The PDK used here is ASAP7 with modified .lib files: the timing, capacitance and power values were changed, while the .lef, .gds and wire RC files are unchanged. All results below are for the modified .lib, and differ from what the original PDK gives.

### config.mk
export PLATFORM = asap7
export DESIGN_NAME = gsim_forward
export DESIGN_NICKNAME = d
export VERILOG_FILES = /design/src/rtl/gsim_forward.sv
export SDC_FILE = /design/constraint.sdc
export NUM_CORES = 1
export LEC_CHECK = 0
export ABC_AREA = 1
export ABC_CLOCK_PERIOD_IN_PS = 3070
export BUFFER_PORTS_ARGS = -buffer_cell BUFx4_ASAP7_75t_R
export CELL_PAD_IN_SITES_DETAIL_PLACEMENT = 0
export CELL_PAD_IN_SITES_GLOBAL_PLACEMENT = 1
export CORE_MARGIN = 1
export CORE_UTILIZATION = 54
export CORNER = TC
export CTS_CLUSTER_DIAMETER = 8
export DETAILED_ROUTE_END_ITERATION = 8
export PLACE_DENSITY = 0.95
export SLEW_MARGIN = 5
export SYNTH_ARGS = -nofsm -noshare
export SYNTH_HDL_FRONTEND = slang
export SYNTH_SLANG_ARGS = --single-unit
export TC_NLDM_LIB_FILES = /design/modified/asap7sc7p5t_AO_RVT_TT_nldm_211120.lib /design/modified/asap7sc7p5t_INVBUF_RVT_TT_nldm_220122.lib /design/modified/asap7sc7p5t_OA_RVT_TT_nldm_211120.lib /design/modified/asap7sc7p5t_SIMPLE_RVT_TT_nldm_211120.lib /design/modified/asap7sc7p5t_SEQ_RVT_TT_nldm_220123.lib
### constraint.sdc
# times in ps, capacitances in fF
create_clock -name clk -period 3070 [get_ports clk]
set_clock_uncertainty 5 [all_clocks]
set_input_delay 921 -clock clk [delete_from_list [all_inputs] [get_ports clk]]
set_output_delay 921 -clock clk [all_outputs]
set_load 1 [all_outputs]
### src/rtl/gsim_forward.sv
// Forward banded 16x16 product b = A*x over a streamed Q16.16 vector, emitting rounded/saturated int16 b.
// Latency: b_i leaves two edges after x_{i+3} is accepted; busy for three flush cycles after x15, no backpressure.
module gsim_forward (
  input  logic        clk,
  input  logic        reset,
  input  logic        in_en,
  input  logic [31:0] x_in,
  output logic        busy,
  output logic        out_valid,
  output logic        out_last,
  output logic [15:0] b_out
);

  typedef enum logic {
    S_LOAD  = 1'b0,
    S_FLUSH = 1'b1
  } state_t;

  state_t state, state_nxt;
  logic [3:0] cnt, cnt_nxt;
  logic [1:0] fcnt, fcnt_nxt;

  logic signed [31:0] win     [7];
  logic signed [31:0] win_nxt [7];
  logic win_vld, win_vld_nxt;
  logic win_last, win_last_nxt;

  logic signed [37:0] c0, p1, p2, p3;
  logic signed [37:0] acc_d, acc_q;
  logic               acc_vld, acc_last;

  logic signed [37:0] rnd;
  logic        [15:0] b_sat;

  function automatic logic signed [37:0] sx(input logic signed [31:0] v);
    sx = {{6{v[31]}}, v};
  endfunction

  // Window / sequencing: w6 receives new samples, w3 is the centre element.
  always_comb begin
    state_nxt    = state;
    cnt_nxt      = cnt;
    fcnt_nxt     = fcnt;
    win_vld_nxt  = 1'b0;
    win_last_nxt = 1'b0;
    for (int i = 0; i < 7; i++) win_nxt[i] = win[i];

    case (state)
      S_LOAD: begin
        if (cnt == 4'd0) begin
          // First edge of a vector clears the window; a sample on it becomes x0.
          for (int i = 0; i < 6; i++) win_nxt[i] = '0;
          win_nxt[6] = in_en ? x_in : '0;
        end else if (in_en) begin
          for (int i = 0; i < 6; i++) win_nxt[i] = win[i+1];
          win_nxt[6] = x_in;
        end
        if (in_en) begin
          cnt_nxt     = cnt + 4'd1;
          win_vld_nxt = (cnt >= 4'd3);
          if (cnt == 4'd15) begin
            state_nxt = S_FLUSH;
            fcnt_nxt  = 2'd0;
          end
        end
      end
      S_FLUSH: begin
        for (int i = 0; i < 6; i++) win_nxt[i] = win[i+1];
        win_nxt[6]  = '0;
        win_vld_nxt = 1'b1;
        fcnt_nxt    = fcnt + 2'd1;
        if (fcnt == 2'd2) begin
          win_last_nxt = 1'b1;
          state_nxt    = S_LOAD;
        end
      end
      default: state_nxt = S_LOAD;
    endcase
  end

  always_ff @(posedge clk) begin
    if (reset) begin
      state    <= S_LOAD;
      cnt      <= 4'd0;
      fcnt     <= 2'd0;
      win_vld  <= 1'b0;
      win_last <= 1'b0;
      for (int i = 0; i < 7; i++) win[i] <= '0;
    end else begin
      state    <= state_nxt;
      cnt      <= cnt_nxt;
      fcnt     <= fcnt_nxt;
      win_vld  <= win_vld_nxt;
      win_last <= win_last_nxt;
      for (int i = 0; i < 7; i++) win[i] <= win_nxt[i];
    end
  end

  assign busy = (state == S_FLUSH);

  // 20*c - 13*p1 + 6*p2 - p3, all as shift-add; |sum| < 60*2^31 fits 38 bits.
  always_comb begin
    c0    = sx(win[3]);
    p1    = sx(win[2]) + sx(win[4]);
    p2    = sx(win[1]) + sx(win[5]);
    p3    = sx(win[0]) + sx(win[6]);
    acc_d = (c0 <<< 4) + (c0 <<< 2)
          - ((p1 <<< 3) + (p1 <<< 2) + p1)
          + (p2 <<< 2) + (p2 <<< 1)
          - p3;
  end

  always_ff @(posedge clk) begin
    if (reset) begin
      acc_q    <= '0;
      acc_vld  <= 1'b0;
      acc_last <= 1'b0;
    end else begin
      acc_q    <= acc_d;
      acc_vld  <= win_vld;
      acc_last <= win_last;
    end
  end

  // Round half toward +inf, then clamp to int16.
  always_comb begin
    rnd = (acc_q + 38'sd32768) >>> 16;
    if (rnd > 38'sd32767)
      b_sat = 16'h7FFF;
    else if (rnd < -38'sd32768)
      b_sat = 16'h8000;
    else
      b_sat = rnd[15:0];
  end

  always_ff @(posedge clk) begin
    if (reset) begin
      out_valid <= 1'b0;
      out_last  <= 1'b0;
      b_out     <= 16'd0;
    end else begin
      out_valid <= acc_vld;
      out_last  <= acc_vld & acc_last;
      if (acc_vld) b_out <= b_sat;
    end
  end

endmodule

### asap7_excerpts/config.mk
# From asap7/config.mk (excerpt)
# The design's config.mk overrides what is set with ?=.
export DONT_USE_CELLS          = *x1p*_ASAP7* *xp*_ASAP7*
export DONT_USE_CELLS          += SDF* ICG*
export IO_PLACER_H             ?= M4
export IO_PLACER_V             ?= M5
export MIN_ROUTING_LAYER       ?= M2
export MIN_CLK_ROUTING_LAYER   ?= M4
export MAX_ROUTING_LAYER       ?= M7
### asap7_excerpts/tech.lef
# From asap7/lef/asap7_tech_1x_201209.lef (excerpt)
LAYER M1
  TYPE ROUTING ;
  DIRECTION VERTICAL ;
  PITCH 0.036 ;
  WIDTH 0.018 ;
END M1
LAYER M2
  TYPE ROUTING ;
  DIRECTION HORIZONTAL ;
  WIDTH 0.018 ;
  PITCH 0.045 0.036 ;
END M2
LAYER M3
  TYPE ROUTING ;
  DIRECTION VERTICAL ;
  PITCH 0.036 ;
  WIDTH 0.018 ;
END M3
LAYER M4
  TYPE ROUTING ;
  DIRECTION HORIZONTAL ;
  PITCH 0.048 ;
  WIDTH 0.024 ;
END M4
LAYER M5
  TYPE ROUTING ;
  DIRECTION VERTICAL ;
  PITCH 0.048 ;
  WIDTH 0.024 ;
END M5
LAYER M6
  TYPE ROUTING ;
  DIRECTION HORIZONTAL ;
  PITCH 0.064 ;
  WIDTH 0.032 ;
END M6
LAYER M7
  TYPE ROUTING ;
  DIRECTION VERTICAL ;
  PITCH 0.064 ;
  WIDTH 0.032 ;
  TYPE ROUTING ;
  DIRECTION VERTICAL ;
END M7
# From asap7/lef/asap7sc7p5t_28_R_1x_220121a.lef (excerpt)
SITE asap7sc7p5t
  CLASS CORE ;
  SIZE 0.054 BY 0.270 ;
END asap7sc7p5t
### asap7_excerpts/setRC.tcl
# From asap7/setRC.tcl (excerpt)
# kohm/um and fF/um, for estimates until the routed wires are extracted.
set_layer_rc -layer M2 -resistance 4.62311E-02 -capacitance 1.84542E-01
set_layer_rc -layer M3 -resistance 3.63251E-02 -capacitance 1.53955E-01
set_layer_rc -layer M4 -resistance 2.03083E-02 -capacitance 1.89434E-01
set_layer_rc -layer M5 -resistance 1.93005E-02 -capacitance 1.71593E-01
set_layer_rc -layer M6 -resistance 1.18619E-02 -capacitance 1.76146E-01
set_layer_rc -layer M7 -resistance 1.25311E-02 -capacitance 1.47030E-01
set_wire_rc -signal -resistance 3.23151E-02 -capacitance 1.73323E-01
set_wire_rc -clock -resistance 5.13971E-02 -capacitance 1.44549E-01
### asap7_excerpts/modified/cells.lib
/* modified .lib (not the original values) */
/* An excerpt, not the whole library; the values are the modified ones that the flow read. Cells:
   for some kinds of gate, the type with the most total area after synthesis of the first run. Some
   cells of the worst setup path after synthesis of the first run are included. Delay tables are
   given for some arcs of that path, cut to the rows and columns near its slews and loads. Of an
   arc's conditions, only those that set its delay on the path are kept. Further tables are
   examples, with their first few index points only. Units and nominal conditions, the same in each
   file, are given once. Everything else is left out. */
/* /design/modified/asap7sc7p5t_AO_RVT_TT_nldm_211120.lib (modified) */
library (asap7sc7p5t_AO_RVT_TT_nldm_211120) {
  delay_model : table_lookup;
  capacitive_load_unit (1,ff);
  leakage_power_unit : "1pW";
  time_unit : "1ps";
  voltage_unit : "1V";
  nom_voltage : 0.7;
  lu_table_template (delay_template_7x7_x1) {
    variable_1 : input_net_transition;
    variable_2 : total_output_net_capacitance;
  }
  power_lut_template (power_template_7x7_x1) {
    variable_1 : input_transition_time;
    variable_2 : total_output_net_capacitance;
  }
  cell (AO21x1_ASAP7_75t_R) {
    area : 0.08748;
    leakage_power () {
      value : 138.32;
    }
    pin (Y) {
      direction : output;
      function : "(A1 * A2) + (B)";
      internal_power () {
        related_pin : "B";
        when : "(!A1 * !A2)";
        rise_power (power_template_7x7_x1) {
          index_1 ("5, 10, 20");
          index_2 ("0.72, 1.44, 2.88");
          values ( \
            "0.0808576, 0.0841008, 0.086756", \
            "0.0775296, 0.0805896, 0.0833424", \
            "0.0742688, 0.0768478, 0.0803216" \
          );
        }
      }
    }
    pin (A1) {
      direction : input;
      capacitance : 0.478181;
      rise_capacitance : 0.478181;
      fall_capacitance : 0.470832;
    }
    pin (A2) {
      direction : input;
      capacitance : 0.490217;
      rise_capacitance : 0.490217;
      fall_capacitance : 0.489865;
    }
    pin (B) {
      direction : input;
      capacitance : 0.490834;
      rise_capacitance : 0.485479;
      fall_capacitance : 0.490834;
    }
  }
  cell (AOI21x1_ASAP7_75t_R) {
    area : 0.11664;
    pin (Y) {
      direction : output;
      function : "(!A1 * !B) + (!A2 * !B)";
      timing () {
        related_pin : "A2";
        timing_sense : negative_unate;
        timing_type : combinational;
        cell_fall (delay_template_7x7_x1) {
          index_1 ("20, 40");
          index_2 ("1.44, 2.88");
          values ( \
            "17.1026, 22.657", \
            "21.4776, 27.9459" \
          );
        }
      }
    }
    pin (A1) {
      direction : input;
      capacitance : 0.956767;
      rise_capacitance : 0.944994;
      fall_capacitance : 0.956767;
    }
    pin (A2) {
      direction : input;
      capacitance : 0.828429;
      rise_capacitance : 0.828429;
      fall_capacitance : 0.82772;
    }
    pin (B) {
      direction : input;
      capacitance : 0.975558;
      rise_capacitance : 0.975558;
      fall_capacitance : 0.973864;
    }
  }
}
/* /design/modified/asap7sc7p5t_INVBUF_RVT_TT_nldm_220122.lib (modified) */
library (asap7sc7p5t_INVBUF_RVT_TT_nldm_211120) {
  lu_table_template (delay_template_7x7_x1) {
    variable_1 : input_net_transition;
    variable_2 : total_output_net_capacitance;
  }
  cell (BUFx2_ASAP7_75t_R) {
    area : 0.0729;
    leakage_power () {
      value : 155.526;
    }
    pin (Y) {
      direction : output;
      function : "A";
      timing () {
        related_pin : "A";
        timing_sense : positive_unate;
        timing_type : combinational;
        cell_rise (delay_template_7x7_x1) {
          index_1 ("5, 10, 20");
          index_2 ("1.44, 2.88, 5.76");
          values ( \
            "21.5953, 25.8233, 33.4423", \
            "23.8621, 28.0014, 35.7599", \
            "27.9817, 32.1489, 39.7342" \
          );
        }
      }
    }
    pin (A) {
      direction : input;
      capacitance : 0.416738;
      rise_capacitance : 0.416738;
      fall_capacitance : 0.416699;
    }
  }
  cell (INVx1_ASAP7_75t_R) {
    area : 0.04374;
    leakage_power () {
      value : 56.2747;
    }
    pin (Y) {
      direction : output;
      function : "!A";
      timing () {
        related_pin : "A";
        timing_sense : negative_unate;
        timing_type : combinational;
        cell_rise (delay_template_7x7_x1) {
          index_1 ("20, 40");
          index_2 ("1.44, 2.88, 5.76");
          values ( \
            "24.1244, 33.4401, 51.2829", \
            "32.7038, 44.613, 63.1398" \
          );
        }
      }
    }
    pin (A) {
      direction : input;
      capacitance : 0.737714;
      rise_capacitance : 0.737714;
      fall_capacitance : 0.73738;
    }
  }
}
/* /design/modified/asap7sc7p5t_OA_RVT_TT_nldm_211120.lib (modified) */
library (asap7sc7p5t_OA_RVT_TT_nldm_211120) {
  lu_table_template (delay_template_7x7_x1) {
    variable_1 : input_net_transition;
    variable_2 : total_output_net_capacitance;
  }
  cell (OA211x2_ASAP7_75t_R) {
    area : 0.11664;
    leakage_power () {
      value : 250.345;
    }
    pin (Y) {
      direction : output;
      function : "(A1 * B * C) + (A2 * B * C)";
    }
    pin (A1) {
      direction : input;
      capacitance : 0.380712;
      rise_capacitance : 0.376836;
      fall_capacitance : 0.380712;
    }
    pin (A2) {
      direction : input;
      capacitance : 0.403188;
      rise_capacitance : 0.402988;
      fall_capacitance : 0.403188;
    }
    pin (B) {
      direction : input;
      capacitance : 0.307173;
      rise_capacitance : 0.307173;
      fall_capacitance : 0.302288;
    }
    pin (C) {
      direction : input;
      capacitance : 0.315474;
      rise_capacitance : 0.315474;
      fall_capacitance : 0.308768;
    }
  }
  cell (OA21x2_ASAP7_75t_R) {
    area : 0.10206;
    pin (Y) {
      direction : output;
      function : "(A1 * B) + (A2 * B)";
      timing () {
        related_pin : "A1";
        timing_sense : positive_unate;
        timing_type : combinational;
        cell_fall (delay_template_7x7_x1) {
          index_1 ("5, 10, 20");
          index_2 ("1.44, 2.88");
          values ( \
            "24.3363, 27.8925", \
            "25.6191, 29.1655", \
            "28.1932, 31.7354" \
          );
        }
      }
    }
    pin (A1) {
      direction : input;
      capacitance : 0.432654;
      rise_capacitance : 0.426773;
      fall_capacitance : 0.432654;
    }
    pin (A2) {
      direction : input;
      capacitance : 0.456215;
      rise_capacitance : 0.455461;
      fall_capacitance : 0.456215;
    }
    pin (B) {
      direction : input;
      capacitance : 0.44667;
      rise_capacitance : 0.44667;
      fall_capacitance : 0.440787;
    }
  }
}
/* /design/modified/asap7sc7p5t_SIMPLE_RVT_TT_nldm_211120.lib (modified) */
library (asap7sc7p5t_SIMPLE_RVT_TT_nldm_211120) {
  lu_table_template (delay_template_7x7_x1) {
    variable_1 : input_net_transition;
    variable_2 : total_output_net_capacitance;
  }
  power_lut_template (power_template_7x7_x1) {
    variable_1 : input_transition_time;
    variable_2 : total_output_net_capacitance;
  }
  cell (AND2x2_ASAP7_75t_R) {
    area : 0.08748;
    leakage_power () {
      value : 257.632;
    }
    pin (Y) {
      direction : output;
      function : "(A * B)";
      timing () {
        related_pin : "B";
        timing_sense : positive_unate;
        timing_type : combinational;
        cell_rise (delay_template_7x7_x1) {
          index_1 ("5, 10, 20");
          index_2 ("1.44, 2.88");
          values ( \
            "21.9078, 25.9897", \
            "23.7775, 27.8516", \
            "27.2218, 31.2659" \
          );
        }
      }
    }
    pin (A) {
      direction : input;
      capacitance : 0.376994;
      rise_capacitance : 0.376994;
      fall_capacitance : 0.36668;
    }
    pin (B) {
      direction : input;
      capacitance : 0.410531;
      rise_capacitance : 0.410299;
      fall_capacitance : 0.410531;
    }
  }
  cell (FAx1_ASAP7_75t_R) {
    area : 0.20412;
    leakage_power () {
      value : 360.721;
    }
    pin (CON) {
      direction : output;
      function : "(!A * !B) + (!A * !CI) + (!B * !CI)";
      timing () {
        related_pin : "CI";
        timing_sense : negative_unate;
        timing_type : combinational;
        when : "(!A * B)";
        cell_rise (delay_template_7x7_x1) {
          index_1 ("20, 40, 80, 160");
          index_2 ("0.72, 1.44");
          values ( \
            "37.1754, 46.6623", \
            "47.4671, 57.2901", \
            "61.8898, 75.1228", \
            "81.8461, 99.1007" \
          );
        }
      }
      internal_power () {
        related_pin : "CI";
        when : "(!A * B)";
        rise_power (power_template_7x7_x1) {
          index_1 ("5, 10");
          index_2 ("0.72, 1.44");
          values ( \
            "0.115862, 0.116312", \
            "0.115043, 0.115439" \
          );
        }
      }
    }
    pin (SN) {
      direction : output;
      function : "(A * B * !CI) + (A * !B * CI) + (!A * B * CI) + (!A * !B * !CI)";
    }
    pin (A) {
      direction : input;
      capacitance : 2.08273;
      rise_capacitance : 2.07855;
      fall_capacitance : 2.08273;
    }
    pin (B) {
      direction : input;
      capacitance : 2.27625;
      rise_capacitance : 2.27528;
      fall_capacitance : 2.27625;
    }
    pin (CI) {
      direction : input;
      capacitance : 1.70368;
      rise_capacitance : 1.70122;
      fall_capacitance : 1.70368;
    }
  }
  cell (NAND2x1_ASAP7_75t_R) {
    area : 0.08748;
    leakage_power () {
      value : 82.112;
    }
    pin (Y) {
      direction : output;
      function : "(!A) + (!B)";
      timing () {
        related_pin : "A";
        timing_sense : negative_unate;
        timing_type : combinational;
        cell_rise (delay_template_7x7_x1) {
          index_1 ("5, 10");
          index_2 ("0.72, 1.44");
          values ( \
            "15.7732, 20.2788", \
            "18.3806, 23.0341" \
          );
        }
      }
    }
    pin (A) {
      direction : input;
      capacitance : 0.901067;
      rise_capacitance : 0.901067;
      fall_capacitance : 0.868114;
    }
    pin (B) {
      direction : input;
      capacitance : 0.901201;
      rise_capacitance : 0.899847;
      fall_capacitance : 0.901201;
    }
  }
  cell (NOR2x1_ASAP7_75t_R) {
    area : 0.08748;
    leakage_power () {
      value : 81.2422;
    }
    pin (Y) {
      direction : output;
      function : "(!A * !B)";
    }
    pin (A) {
      direction : input;
      capacitance : 0.931265;
      rise_capacitance : 0.896281;
      fall_capacitance : 0.931265;
    }
    pin (B) {
      direction : input;
      capacitance : 0.945977;
      rise_capacitance : 0.945977;
      fall_capacitance : 0.94368;
    }
  }
  cell (NOR2x2_ASAP7_75t_R) {
    area : 0.1458;
    pin (Y) {
      direction : output;
      function : "(!A * !B)";
      timing () {
        related_pin : "A";
        timing_sense : negative_unate;
        timing_type : combinational;
        cell_fall (delay_template_7x7_x1) {
          index_1 ("40, 80, 160");
          index_2 ("1.44, 2.88");
          values ( \
            "32.4954, 39.4385", \
            "43.7112, 52.6736", \
            "59.1934, 71.5099" \
          );
        }
      }
    }
    pin (A) {
      direction : input;
      capacitance : 1.79563;
      rise_capacitance : 1.73226;
      fall_capacitance : 1.79563;
    }
    pin (B) {
      direction : input;
      capacitance : 1.90727;
      rise_capacitance : 1.90727;
      fall_capacitance : 1.90047;
    }
  }
  cell (OR3x1_ASAP7_75t_R) {
    area : 0.08748;
    leakage_power () {
      value : 168.925;
    }
    pin (Y) {
      direction : output;
      function : "(A) + (B) + (C)";
      timing () {
        related_pin : "A";
        timing_sense : positive_unate;
        timing_type : combinational;
        cell_rise (delay_template_7x7_x1) {
          index_1 ("5, 10, 20");
          index_2 ("0.72, 1.44");
          values ( \
            "21.4206, 26.3476", \
            "24.1184, 29.0362", \
            "28.7472, 33.6769" \
          );
        }
      }
    }
    pin (A) {
      direction : input;
      capacitance : 0.668405;
      rise_capacitance : 0.668405;
      fall_capacitance : 0.666036;
    }
    pin (B) {
      direction : input;
      capacitance : 0.62496;
      rise_capacitance : 0.61217;
      fall_capacitance : 0.62496;
    }
    pin (C) {
      direction : input;
      capacitance : 0.625283;
      rise_capacitance : 0.611299;
      fall_capacitance : 0.625283;
    }
  }
  cell (XNOR2x2_ASAP7_75t_R) {
    area : 0.16038;
    pin (Y) {
      direction : output;
      function : "(A * B) + (!A * !B)";
      timing () {
        related_pin : "B";
        timing_sense : positive_unate;
        timing_type : combinational;
        when : "A";
        cell_fall (delay_template_7x7_x1) {
          index_1 ("5, 10, 20, 40");
          index_2 ("1.44, 2.88, 5.76");
          values ( \
            "41.0654, 46.738, 56.035", \
            "43.0072, 48.6931, 57.9958", \
            "46.8202, 52.516, 61.8134", \
            "54.0772, 59.7577, 69.0188" \
          );
        }
      }
    }
    pin (A) {
      direction : input;
      capacitance : 0.933749;
      rise_capacitance : 0.929657;
      fall_capacitance : 0.933749;
    }
    pin (B) {
      direction : input;
      capacitance : 0.902734;
      rise_capacitance : 0.902734;
      fall_capacitance : 0.802339;
    }
  }
  cell (XOR2x2_ASAP7_75t_R) {
    area : 0.16038;
    leakage_power () {
      value : 311.084;
    }
    pin (Y) {
      direction : output;
      function : "(A * !B) + (!A * B)";
    }
    pin (A) {
      direction : input;
      capacitance : 0.884004;
      rise_capacitance : 0.805581;
      fall_capacitance : 0.884004;
    }
    pin (B) {
      direction : input;
      capacitance : 0.93315;
      rise_capacitance : 0.93315;
      fall_capacitance : 0.925764;
    }
  }
}
/* /design/modified/asap7sc7p5t_SEQ_RVT_TT_nldm_220123.lib (modified) */
library (asap7sc7p5t_SEQ_RVT_TT_nldm_220123) {
  lu_table_template (delay_template_7x7) {
    variable_1 : input_net_transition;
    variable_2 : total_output_net_capacitance;
  }
  power_lut_template (passive_power_template_7x1) {
    variable_1 : input_transition_time;
  }
  cell (DFFHQNx1_ASAP7_75t_R) {
    area : 0.2916;
    leakage_power () {
      value : 344.606;
    }
    pin (QN) {
      direction : output;
      function : "IQN";
      timing () {
        related_pin : "CLK";
        timing_sense : non_unate;
        timing_type : rising_edge;
        cell_rise (delay_template_7x7) {
          index_1 ("5, 10, 20");
          index_2 ("1.44, 2.88, 5.76");
          values ( \
            "67.2861, 77.6034, 94.9032", \
            "69.5366, 79.8561, 97.1537", \
            "73.7742, 84.0926, 101.392" \
          );
        }
      }
    }
    pin (CLK) {
      direction : input;
      capacitance : 0.43201;
      rise_capacitance : 0.431765;
      fall_capacitance : 0.43201;
      internal_power () {
        when : "(!D * !QN)";
        fall_power (passive_power_template_7x1) {
          index_1 ("5, 10, 20");
          values ( \
            "0.378732, 0.376467, 0.372574" \
          );
        }
      }
    }
    pin (D) {
      direction : input;
      capacitance : 0.508528;
      rise_capacitance : 0.508528;
      fall_capacitance : 0.505692;
    }
    ff (IQN,IQNN) {
      clocked_on : "CLK";
      next_state : "!D";
    }
  }
}
Results with the modified .lib:
### Cells and area after synthesis of the first run, for the excerpt's cell types

Cells by type
* DFFHQNx1: number 276, area of all instances 80.482 sq um
* FAx1: number 189, area of all instances 38.579 sq um
* AO21x1: number 407, area of all instances 35.604 sq um
* INVx1: number 581, area of all instances 25.413 sq um
* AND2x2: number 269, area of all instances 23.532 sq um
* OA211x2: number 195, area of all instances 22.745 sq um
* BUFx2: number 306, area of all instances 22.307 sq um
* XOR2x2: number 136, area of all instances 21.812 sq um
* AOI21x1: number 123, area of all instances 14.347 sq um
* NOR2x1: number 122, area of all instances 10.673 sq um
* NAND2x1: number 92, area of all instances 8.048 sq um
* XNOR2x2: number 22, area of all instances 3.528 sq um
* OA21x2: number 26, area of all instances 2.654 sq um
* NOR2x2: number 12, area of all instances 1.750 sq um
* OR3x1: number 8, area of all instances 0.700 sq um
* other types (28): number 415, area of all instances 46.262 sq um
* total: number 3179, area of all instances 358.435 sq um

### Worst setup path after synthesis of the first run, arc by arc

OpenSTA, ideal clock, no wires.

* path type: flip-flop to flip-flop
* clock arrival at the launching flip-flop: 0.0 ps

Arc by arc
* DFFHQNx1: arc CLK->QN, edge in and out rise->rise, slew at the input 0.0 ps, fanout 3, output load 3.40 fF, cell delay 78.5 ps
* NOR2x2: arc A->Y, edge in and out rise->fall, slew at the input 53.8 ps, fanout 2, output load 2.19 fF, cell delay 40.4 ps
* FAx1: arc CI->CON, edge in and out fall->rise, slew at the input 40.7 ps, fanout 1, output load 0.74 fF, cell delay 48.0 ps
* INVx1: arc A->Y, edge in and out rise->fall, slew at the input 66.1 ps, fanout 2, output load 1.29 fF, cell delay 32.4 ps
* AND2x2: arc A->Y, edge in and out fall->fall, slew at the input 36.6 ps, fanout 1, output load 0.43 fF, cell delay 32.4 ps
* OA21x2: arc A1->Y, edge in and out fall->fall, slew at the input 8.6 ps, fanout 3, output load 1.83 fF, cell delay 26.2 ps
* AO21x1: arc A1->Y, edge in and out fall->fall, slew at the input 12.9 ps, fanout 4, output load 2.29 fF, cell delay 36.2 ps
* AO21x1: arc A1->Y, edge in and out fall->fall, slew at the input 25.5 ps, fanout 4, output load 3.01 fF, cell delay 44.4 ps
* AO21x1: arc A1->Y, edge in and out fall->fall, slew at the input 31.6 ps, fanout 2, output load 1.21 fF, cell delay 38.0 ps
* XNOR2x2: arc B->Y, edge in and out fall->fall, slew at the input 17.3 ps, fanout 2, output load 3.01 fF, cell delay 51.9 ps
* INVx1: arc A->Y, edge in and out fall->rise, slew at the input 27.2 ps, fanout 2, output load 3.98 fF, cell delay 44.4 ps
* FAx1: arc B->SN, edge in and out rise->fall, slew at the input 62.7 ps, fanout 1, output load 2.28 fF, cell delay 135.5 ps
* (+4 left out)
* FAx1: arc CON->SN, edge in and out fall->rise, slew at the input 72.2 ps, fanout 1, output load 0.74 fF, cell delay 44.3 ps
* INVx1: arc A->Y, edge in and out rise->fall, slew at the input 85.2 ps, fanout 1, output load 2.28 fF, cell delay 47.2 ps
* FAx1: arc B->SN, edge in and out fall->fall, slew at the input 53.5 ps, fanout 3, output load 2.96 fF, cell delay 151.6 ps
* XOR2x2: arc B->Y, edge in and out fall->rise, slew at the input 127.7 ps, fanout 2, output load 0.89 fF, cell delay 90.5 ps
* AND3x1: arc C->Y, edge in and out rise->rise, slew at the input 21.2 ps, fanout 1, output load 0.97 fF, cell delay 31.1 ps
* OAI21x1: arc B->Y, edge in and out rise->fall, slew at the input 17.0 ps, fanout 1, output load 0.97 fF, cell delay 12.7 ps
* AOI21x1: arc B->Y, edge in and out fall->rise, slew at the input 14.0 ps, fanout 1, output load 0.95 fF, cell delay 17.8 ps
* NOR2x1: arc B->Y, edge in and out rise->fall, slew at the input 24.9 ps, fanout 3, output load 2.29 fF, cell delay 34.5 ps
* OAI21x1: arc A2->Y, edge in and out fall->rise, slew at the input 39.4 ps, fanout 4, output load 3.23 fF, cell delay 29.7 ps
* AOI21x1: arc A2->Y, edge in and out rise->fall, slew at the input 39.6 ps, fanout 3, output load 2.40 fF, cell delay 25.7 ps
* XNOR2x2: arc B->Y, edge in and out fall->rise, slew at the input 31.5 ps, fanout 1, output load 0.41 fF, cell delay 52.1 ps
* AND2x2: arc B->Y, edge in and out rise->rise, slew at the input 14.0 ps, fanout 1, output load 0.51 fF, cell delay 22.5 ps

* arrival: 1374.3 ps
* data required time: 3040.6 ps
* path slack: 1666.2 ps

Results with the modified .lib:
==> flow_summary_export.csv, run 1 <==
group,metric,value,unit
floorplan,ios,54,
worst_setup_path,cp_slowest_stage_delay,179,ps
finish,drive_gt1_share,27.49,%
synth,syn_area,358.4,um2
routing,drc,0,
floorplan,die_area,770.8,um2
finish,antenna_cells,0,
worst_setup_path,cp.required,3159,ps
power_and_ir_drop,power_density,2320,mW/mm2
worst_setup_path,reg2regPathDepth,30,
placed_design,io_buffers,53,
clocking,htree_levels,1,
routing,wl_m4,788,um
synth,yosysTopAreaCellShare,22.45,%
routing,m2Wirelength,2502,um
power_and_ir_drop,p_int,0.0003590,W
placed_design,postPlaceCellArea,349.1,um2
min_path,min_to,"acc_vld",
synth,synthSimpleGateAreaFrac,17.09,%
routing,dr.max_layer_used,"M6",
outcome,status,"complete, no violations",
routing,drt_first_pass_iters,4,
worst_setup_path,end_kind,"flop",
floorplan,die_y,27.76,um
timing,setup_slack,1480,ps
synth,ys_ff_latch,276,
finish,multi_input_area,229.2,um2
global_routing,grt_pass1_wl,11640,um
worst_setup_path,critical_path_class,"reg -> reg",
timing,fmax,629.0,MHz
floorplan,core-area,659.3,um2
timing,rsz0062_at_grt,"no",
routing,route.vias.total,24630,
clocking,clk_pin_slew,18,ps
synth,ys_warn_count,1,
synth,ys.flop_type,"DFFHQNx1",
worst_setup_path,r2r-start,"win[5][1]",
clocking,cts-hold-fix-buffers,0,
synth,seq_area_frac_synth,22.45,%
clocking,cts_root_buffer,"BUFx8",
finish,area_growth,0.7198,%
timing,relSlewSlack,1.165,%
clocking,cts_sinks,276,
synth,synth_cell_types,43,
power_and_ir_drop,p_clk_share,10.7,%
timing,hold_viol,0,
power_and_ir_drop,peakVddDrop,1.431,mV
worst_setup_path,worstPathArrival,1679,ps
routing,routedWlPerCell,2.295,um
power_and_ir_drop,p_switching,0.0004781,W
clocking,cts_tree,"built",
routing,vias_per_cell,7.656,
min_path,min_from,"win_vld",
routing,drtAntennaViolNets,0,
synth,async_flop_share,0,%
synth,synthCells,3179,
job,drv_cap,0,
floorplan,initial_utilization,54.37,%
synth,synth_xor_area_share,7.167,%
routing,m3_wirelength,3850,um
synth,synth_adder_area_share,11.17,%
placed_design,pre_cts_ws,1499,ps
finish,seqCellArea,80.48,um2
synth,ys_top_cells_by_area,"DFFHQNx1 (22%), FAx1 (11%), AO21x1 (9.9%)",
finish,nNetsFinal,3185,
timing,finalCritPeriodShare,51.79,%
power_and_ir_drop,combPwrFrac,78.1,%
floorplan,rows,95,
finish,fillers,3250,
global_routing,grt_max_degree,124,
min_path,min_path_cells,1,
clocking,clockBufferDepth,3,
timing,tns,0,ps
clocking,clk_latency,123,ps
timing,tightestPinTransition,316.3,ps
synth,synth_compound_gate_area_share,28.52,%
placed_design,dp_hpwl,5938,um
power_and_ir_drop,leakage,438.6,nW
clocking,cts_made_buffers,25,
timing,drv_slew,0,
timing,min_period,1590,ps
floorplan,die_w,27.76,um
power_and_ir_drop,netSwitchingFraction,57.08,%
global_routing,overflow,0,
synth,synth_area_per_cell,0.1128,um2
finish,final_util,54.76,%
worst_setup_path,r2r_end,"acc_q[36]",
global_routing,first_global_vias,22950,
synth,synth_comb_area_leader,"compound AO/OA/AOI/OAI gates",
power_and_ir_drop,seqPwrFrac,11.2,%
global_routing,grt_usage,11.50,%
clocking,post_cts_resized,0,
finish,final_common_cell,"INVx1",
synth,yosysTopAreaCell,"DFFHQNx1",
routing,wl,7384,um
min_path,min_path_type,"reg -> reg",
synth,synthesis.nets,3403,
worst_setup_path,r2r_slack,1480,ps
routing,drt_iter0_markers,693,
placed_design,place_congestion,0.6376,
worst_setup_path,slowest_stage,"FAx1",
finish,final_cell_mix,"INVx1 (579), AO21x1 (407), DFFHQNx1 (276)",
timing,whs,64.14,ps
finish,postLayoutCellArea,361.0,um2
worst_setup_path,worstPathMaxFanout,7,
worst_setup_path,start_kind,"flop",
clocking,post-cts-setup-buffers,0,
timing,finalSetupViolations,0,
## Yosys cell counts, types with 12 or more instances
cell type  count
AOI21x1      123
OA21x2        26
NAND2x1       92
OAI21x1      160
AO22x1        32
OA211x2      195
DFFHQNx1     276
AO21x1       407
AND2x2       269
AND3x1       129
BUFx2        306
INVx1        581
NOR2x1       122
XNOR2x2       22
XOR2x2       136
NOR2x2        12
FAx1         189
## flip-flops by register name, indices dropped and copies added (netlist names)
register   flops
acc_last       1
acc_q         23
acc_vld        1
b_out         16
busy           1
cnt            4
fcnt           2
out_last       1
out_valid      1
win          224
win_last       1
win_vld        1
## per-stage QoR
| stage | cells | total power [W] |
|---|---|---|
| after floorplan | 3179 | 0.0006637 |
| after global placement | 3170 | 0.0007346 |
| after detailed placement | 3170 | 0.0007439 |
| after CTS | 3215 | 0.0008329 |
| after global routing | 3217 | 0.0008759 |
| final | 3217 | 0.0008375 |
## worst max-delay path by stage
stage | endpoint | slack [ps] | startpoint
finish | acc_q[36] | 1480 | win[5][1]
global route | acc_q[36] | 1399 | win[5][1]
CTS | acc_q[36] | 1480 | win[5][1]
detailed placement | acc_q[36] | 1499 | win[5][1]
global placement | acc_q[36] | 1532 | win[5][1]
floorplan | acc_q[21] | 1666 | win[4][0]
## worst max-delay path, delay by kind of cell (launching register included)
family | cells | cell delay, ps
fa+ha+maj | 4 | 462
xor+xnor | 2 | 158
compound gates | 7 | 200
simple gates | 13 | 453
flops | 1 | 89
buf+inv | 4 | 186
## layout make-up
class / instances / share of cell area [%]
Clock buffer: 28 / 2.318
Clock inverter: 17 / 0.9248
Inverter: 591 / 7.249
Multi-Input combinational cell: 2003 / 63.48
Sequential cell: 276 / 22.29
Tap cell: 238 / 1.922
Timing Repair Buffer: 64 / 1.809
## layer usage
layer  global-route usage [%]  vias to the layer above
M1                          -                     9262
M5                      2.369                       12
M2                      26.06                    13680
M6                          0                        0
M4                      2.352                      160
M7                          0                        -
M3                      24.92                     1516
## kinds of logic (layout without fill, tap and decap cells)
logic type / after synthesis / in the layout
and+or+nand+nor: 673 / 673
xor gates and xnor gates: 160 / 160
adders and majority gates: 200 / 200
DFF: 276 / 276
AOI/OAI and AO/OA: 970 / 970
buffers and inverters: 900 / 700
## power groups by stage
| stage | registers (W) | clock network [W] | logic [W] |
|---|---|---|---|
| after floorplan | 0.0000950 | 0 | 0.000569 |
| after global placement | 0.0000959 | 0 | 0.000639 |
| after detailed placement | 0.0000962 | 0 | 0.000648 |
| after CTS | 0.0000936 | 0.0000903 | 0.000649 |
| after global routing | 0.0000940 | 0.0000940 | 0.000688 |
| final | 0.0000936 | 0.0000897 | 0.000654 |
(Power assumes the default switching activity.)
==> run 2, diff against run 1 <==
- ABC_AREA: 1 -> 0
- ABC_CLOCK_PERIOD_IN_PS: 3070 -> 1330
- CORE_UTILIZATION: 54 -> 46
- PLACE_DENSITY: 0.95 -> 0.9
- clock period: 3070 -> 1330 ps (I/O delays scaled with it)
Results with the modified .lib:
==> flow_summary_export.csv, run 2 <==
group,metric,value,unit
finish,drive_gt1_share,49.36,%
floorplan,initial_utilization,46.36,%
timing,hold_viol,0,
routing,drt_first_pass_iters,4,
outcome,status,"finished with violations",
worst_setup_path,crit_start,"win[2][0]",
worst_setup_path,start_kind,"flop",
global_routing,first_global_vias,22440,
synth,synth_compound_gate_area_share,15.01,%
global_routing,overflow,0,
synth,ys_ff_latch,276,
finish,largest_reg_flops,224,
job,drv_cap,0,
clocking,clk_pin_slew,19,ps
synth,synthesis.nets,2915,
global_routing,m4_usage,1.914,%
placed_design,dp_hpwl,5340,um
synth,yosysTopAreaCell,"DFFHQNx1",
finish,area_growth,15.47,%
routing,m3_wirelength,3622,um
worst_setup_path,worstPathMaxFanout,4,
worst_setup_path,critical_path_class,"reg -> reg",
timing,finalCritPeriodShare,111.5,%
floorplan,die_y,28.86,um
timing,fmax,674.6,MHz
timing,drv_slew,0,
min_path,min_from,"win_last",
synth,ys_warn_count,1,
worst_setup_path,end_kind,"flop",
timing,setup_slack,-152.4,ps
power_and_ir_drop,power,0.0006997,W
clocking,cts_made_buffers,25,
global_routing,top_usage_layer,"M2",
timing,min_period,1482,ps
synth,synth_xor_area_share,13.05,%
timing,rsz0062_at_grt,"yes",
timing,relSlewSlack,2.538,%
routing,m2Wirelength,2449,um
floorplan,die_area,833.0,um2
finish,final_util,53.53,%
global_routing,grt_use_m3,21.86,%
clocking,cts_tree,"built",
placed_design,place_congestion,0.6356,
synth,ys.flop_type,"DFFHQNx1",
synth,synth_area_per_cell,0.1233,um2
finish,fillers,3370,
timing,finalSetupViolations,23,
synth,synth_cell_types,40,
global_routing,grt_usage,9.971,%
finish,final_common_cell,"BUFx3",
synth,seq_area_frac_synth,24.25,%
power_and_ir_drop,leakage,578.4,nW
routing,wl,6902,um
finish,final_cell_mix,"BUFx3 (459), INVx1 (361), DFFHQNx1 (276)",
min_path,min_path_type,"reg -> reg",
synth,ys_top_cells_by_area,"DFFHQNx1 (24%), FAx1 (12%), OA21x2 (8.3%)",
clocking,clockBufferDepth,3,
worst_setup_path,worstPathArrival,1568,ps
floorplan,die_w,28.86,um
power_and_ir_drop,power_density,1826,mW/mm2
synth,synthSimpleGateAreaFrac,21.01,%
routing,drc,0,
routing,route.vias.total,23360,
outcome,violations,"setup timing",
worst_setup_path,r2r-start,"win[2][0]",
worst_setup_path,cp.required,1416,ps
global_routing,grt_max_degree,129,
floorplan,core-area,715.9,um2
placed_design,io_buffers,53,
synth,yosysTopAreaCellShare,24.25,%
global_routing,grtUsagem2,22.97,%
finish,reg_top3,"win x224, acc_q x23, b_out x16",
floorplan,rows,99,
routing,drt_iter0_markers,476,
finish,antenna_cells,0,
clocking,cts_sinks,276,
timing,tightestPinTransition,311.9,ps
routing,drtAntennaViolNets,0,
routing,vias_per_cell,7.072,
synth,synth_common_cells,"INVx1 (369), DFFHQNx1 (276), OA21x2 (269)",
routing,routedWlPerCell,2.090,um
synth,synth_comb_area_leader,"simple AND/OR/NAND/NOR gates",
synth,yosysMostFrequentCell,"INVx1",
floorplan,ios,54,
synth,synthCells,2691,
clocking,clk_latency,122,ps
routing,wl_m4,716,um
global_routing,grt_pass1_wl,11060,um
synth,syn_area,331.9,um2
synth,async_flop_share,0,%
synth,synth_adder_area_share,17.32,%
power_and_ir_drop,peakVddDrop,1.520,mV
clocking,htree_levels,1,
clocking,cts_root_buffer,"BUFx8",
finish,nNetsFinal,3260,
finish,top_register,"win",
[run 2: through the flow]
stage / instance area (um2) / TNS [ps] / worst slack, ps / instances / hold slack (ps)
4_1_cts: 381.9 / -2447 / -152.1 / 3289 / 62.53
3_3_place_gp: 367.5 / -2354 / -137.8 / 3213 / 68.81
3_5_place_dp: 367.5 / -2959 / -158.6 / 3213 / 69.26
2_1_floorplan: 332.2 / -1859 / -158.7 / 2691 / 68.62
6_report: 383.3 / -2673 / -152.4 / 3303 / 62.14
5_1_grt: 383.3 / -4126 / -216.3 / 3303 / 63.38
[run 2: what timing repair did]
item | in CTS | in global routing
setup endpoints to repair | 23 | 23
setup buffers | 31 | 16
hold buffers | 0 | 0
pin swaps | 45 | 22
resized for setup | 11 | 5
[run 2: metal layers]
| layer | share of wire, % | vias to the layer above |
|---|---|---|
| M1 | - | 8877 |
| M2 | 35 | 13090 |
| M3 | 52 | 1291 |
| M4 | 10 | 102 |
| M5 | 1.7 | 0 |
| M6 | 0 | 0 |
| M7 | 0 | - |
[run 2: kinds of logic (layout without fill, tap and decap cells)]
kind of cell | after synthesis | count (layout)
adders and majority gates | 333 | 333
xor gates and xnor gates | 270 | 270
DFF | 276 | 276
and+or+nand+nor | 784 | 784
buffers and inverters | 574 | 938
AOI/OAI and AO/OA | 454 | 454
[run 2: final cells by class]
class,count,area (um2),share of cell area [%]
clock buffers,30,8.617,2.248
clock inverters,16,2.697,0.7038
inverters,369,16.26,4.242
multi-input cells,1841,220.7,57.60
flip-flops and latches,276,80.48,21.00
well taps,248,7.232,1.887
repair buffers,523,47.24,12.33
[run 2: worst max-delay path: stages, from the launching register on]
cell,delay (ps)
DFFHQNx1,75
NOR2x1,44
FAx1,49
MAJx2,69
AOI211x1,29
AO21x2,45
AOI22x1,21
MAJx2,50
MAJx2,46
XOR2x2,60
INVx2,22
FAx1,123
FAx1,110
INVx1,50
FAx1,95
INVx1,47
FAx1,134
BUFx3,46
XOR2x2,56
AND4x1,36
INVx1,13
OA211x2,33
AOI21x1,18
OA21x2,29
AO21x1,35
AO21x1,32
XNOR2x2,57
NOR2x1,19
[run 2: power breakdown]
group          switching, W  internal, W  total, W
logic              0.000164     0.000141  0.000306
registers         0.0000102     0.000175  0.000186
clock network      0.000109    0.0000994  0.000208
total              0.000283     0.000416  0.000700
[run 2: worst paths after layout]
check	to	slack [ps]	cells after the start
setup / recovery	acc_q[30]	-152	27
hold reg to reg	acc_last	62	1
setup reg to reg	acc_q[30]	-152	27
hold / removal	acc_last	62	1
==> run 3, diff against run 2 <==
- ABC_AREA: 0 -> 1
- CORE_UTILIZATION: 46 -> 45
- SKIP_CTS_REPAIR_TIMING: default -> 1
Results with the modified .lib:
==> flow_summary_export.csv, run 3 (synthesized netlist as in run 1, its figures left out) <==
group,metric,value,unit
worst_setup_path,worstPathArrival,1523,ps
clocking,clk_pin_slew,19,ps
timing,setup_slack,-88.95,ps
power_and_ir_drop,p_int,0.001052,W
timing,relSlewSlack,-1.771,%
global_routing,grt_usage,10.04,%
power_and_ir_drop,power,0.002230,W
clocking,htree_levels,1,
floorplan,die_w,30.22,um
timing,min_period,1419,ps
worst_setup_path,critical_path_class,"reg -> reg",
job,drv_cap,0,
finish,layout.cells.non_filler,3527,
timing,finalCritPeriodShare,106.7,%
finish,drive_gt1_share,34.23,%
routing,route.vias.total,25510,
finish,reg_top3,"win x224, acc_q x23, b_out x16",
power_and_ir_drop,power_density,5723,mW/mm2
worst_setup_path,start_kind,"flop",
worst_setup_path,worstPathMaxFanout,4,
worst_setup_path,end_kind,"flop",
finish,fillers,4022,
finish,nNetsFinal,3469,
worst_setup_path,cp.required,1434,ps
clocking,cts_tree,"built",
finish,antenna_cells,0,
finish,area_growth,8.729,%
routing,wl,7694,um
finish,final_util,49.24,%
power_and_ir_drop,p_switching,0.001178,W
finish,multi_input_area,229.6,um2
power_and_ir_drop,leakage,493.9,nW
clocking,cts_made_buffers,27,
min_path,min_path_type,"reg -> reg",
routing,routedWlPerCell,2.181,um
floorplan,rows,104,
finish,final_cell_mix,"INVx1 (573), AO21x1 (405), BUFx3 (281)",
outcome,status,"finished with violations",
finish,final_common_cell,"INVx1",
timing,rsz0062_at_grt,"yes",
finish,top_register,"win",
floorplan,die_area,913.4,um2
power_and_ir_drop,seqPwrFrac,9.6,%
routing,vias_per_cell,7.233,
routing,m2Wirelength,2819,um
routing,m3_wirelength,3967,um
global_routing,overflow,0,
timing,hold_viol,0,
timing,tightestPinTransition,325.7,ps
timing,fmax,704.7,MHz
clocking,cts_sinks,276,
global_routing,grt_pass1_wl,12030,um
placed_design,place_congestion,0.6164,
floorplan,ios,54,
routing,wl_m4,787,um
routing,drc,0,
global_routing,grt_max_degree,123,
placed_design,dp_hpwl,6187,um
placed_design,io_buffers,53,
floorplan,initial_utilization,45.28,%
power_and_ir_drop,netSwitchingFraction,52.80,%
timing,drv_slew,18,
outcome,violations,"slew limit, setup timing",
worst_setup_path,r2r_slack,-89,ps
finish,largest_reg_flops,224,
timing,whs,69.28,ps
finish,seqCellArea,80.48,um2
power_and_ir_drop,peakVddDrop,2.907,mV
power_and_ir_drop,p_clk_share,10.2,%
clocking,cts_root_buffer,"BUFx8",
global_routing,first_global_vias,23330,
clocking,clk_latency,126,ps
routing,drtAntennaViolNets,0,
timing,finalSetupViolations,22,
clocking,clockBufferDepth,3,
power_and_ir_drop,combPwrFrac,80.1,%
placed_design,dp.cells,3442,
floorplan,core-area,791.5,um2
floorplan,die_y,30.22,um
routing,drt_iter0_markers,632,
routing,drt_first_pass_iters,6,
[run 3: changes by cell type in the layout (fill, tap and decap cells not counted), moves of 97 or more]
| cell | delta |
|---|---|
| AO21x1 | +349 |
| OA21x2 | -243 |
| OR3x1 | -225 |
| INVx1 | +212 |
| BUFx3 | -178 |
| OA211x2 | +171 |
| AND2x2 | +159 |
| OAI21x1 | +137 |
| MAJx2 | -133 |
| XNOR2x2 | -125 |
| AOI21x1 | +111 |
| AND3x1 | +101 |
| NOR2x1 | -97 |
[run 3: power groups by stage]
stage,combinational (W),clock [W],sequential (W)
finish,0.00179,0.000228,0.000215
global placement,0.00170,0,0.000221
CTS,0.00171,0.000230,0.000215
global route,0.00189,0.000239,0.000216
detailed placement,0.00171,0,0.000221
floorplan,0.00131,0,0.000219
[run 3: worst paths after layout]
kind | from | end | cells after the start
worst max-delay path | win[1][0] | acc_q[27] | 27
worst min-delay path | win_vld | acc_vld | 1
worst max register to register | win[1][0] | acc_q[27] | 27
worst min register to register | win_vld | acc_vld | 1
[run 3: layer usage]
metal / GRT usage, % / share of wire, % / vias to the layer above
M1: - / - / 9826
M2: 24.17 / 37 / 14200
M3: 21.46 / 52 / 1387
M4: 1.560 / 10 / 94
M5: 1.233 / 1.6 / 0
M6: 0 / 0 / 0
M7: 0 / 0 / -
[run 3: area by class of cell]
class	count	area share, %
clock inverters	19	1.182
repair buffers	346	8.234
flip-flops and latches	276	20.65
inverters	591	6.738
clock buffers	31	2.338
multi-input cells	2003	58.90
well taps	261	1.953
[run 3: stage by stage]
stage	instance area, um2	setup TNS, ps	setup slack [ps]
floorplan	358.6	-154.2	-37.58
global placement	372.0	-683.9	-58.90
detailed placement	372.0	-973.9	-76.95
CTS	385.7	-1114	-87.75
global route	389.7	-2285	-131.2
finish	389.7	-998.0	-88.95
[run 3: critical path, cell delays in order (launching register included)]
cell	delay [ps]
DFFHQNx1	81
NOR2x2	44
INVx4	25
NAND2x1	18
AO21x2	41
NAND2x2	25
AO21x2	33
OAI21x1	16
BUFx3	32
AO21x2	36
AOI21x1	28
INVx2	18
AOI21x1	20
XOR2x2	56
INVx4	19
FAx1	124
FAx1	173
FAx1	129
INVx1	50
FAx1	122
NOR2x1	55
BUFx3	41
AO21x1	34
AO21x1	35
AO21x1	34
AOI21x1	23
XNOR2x2	60
AND2x2	23
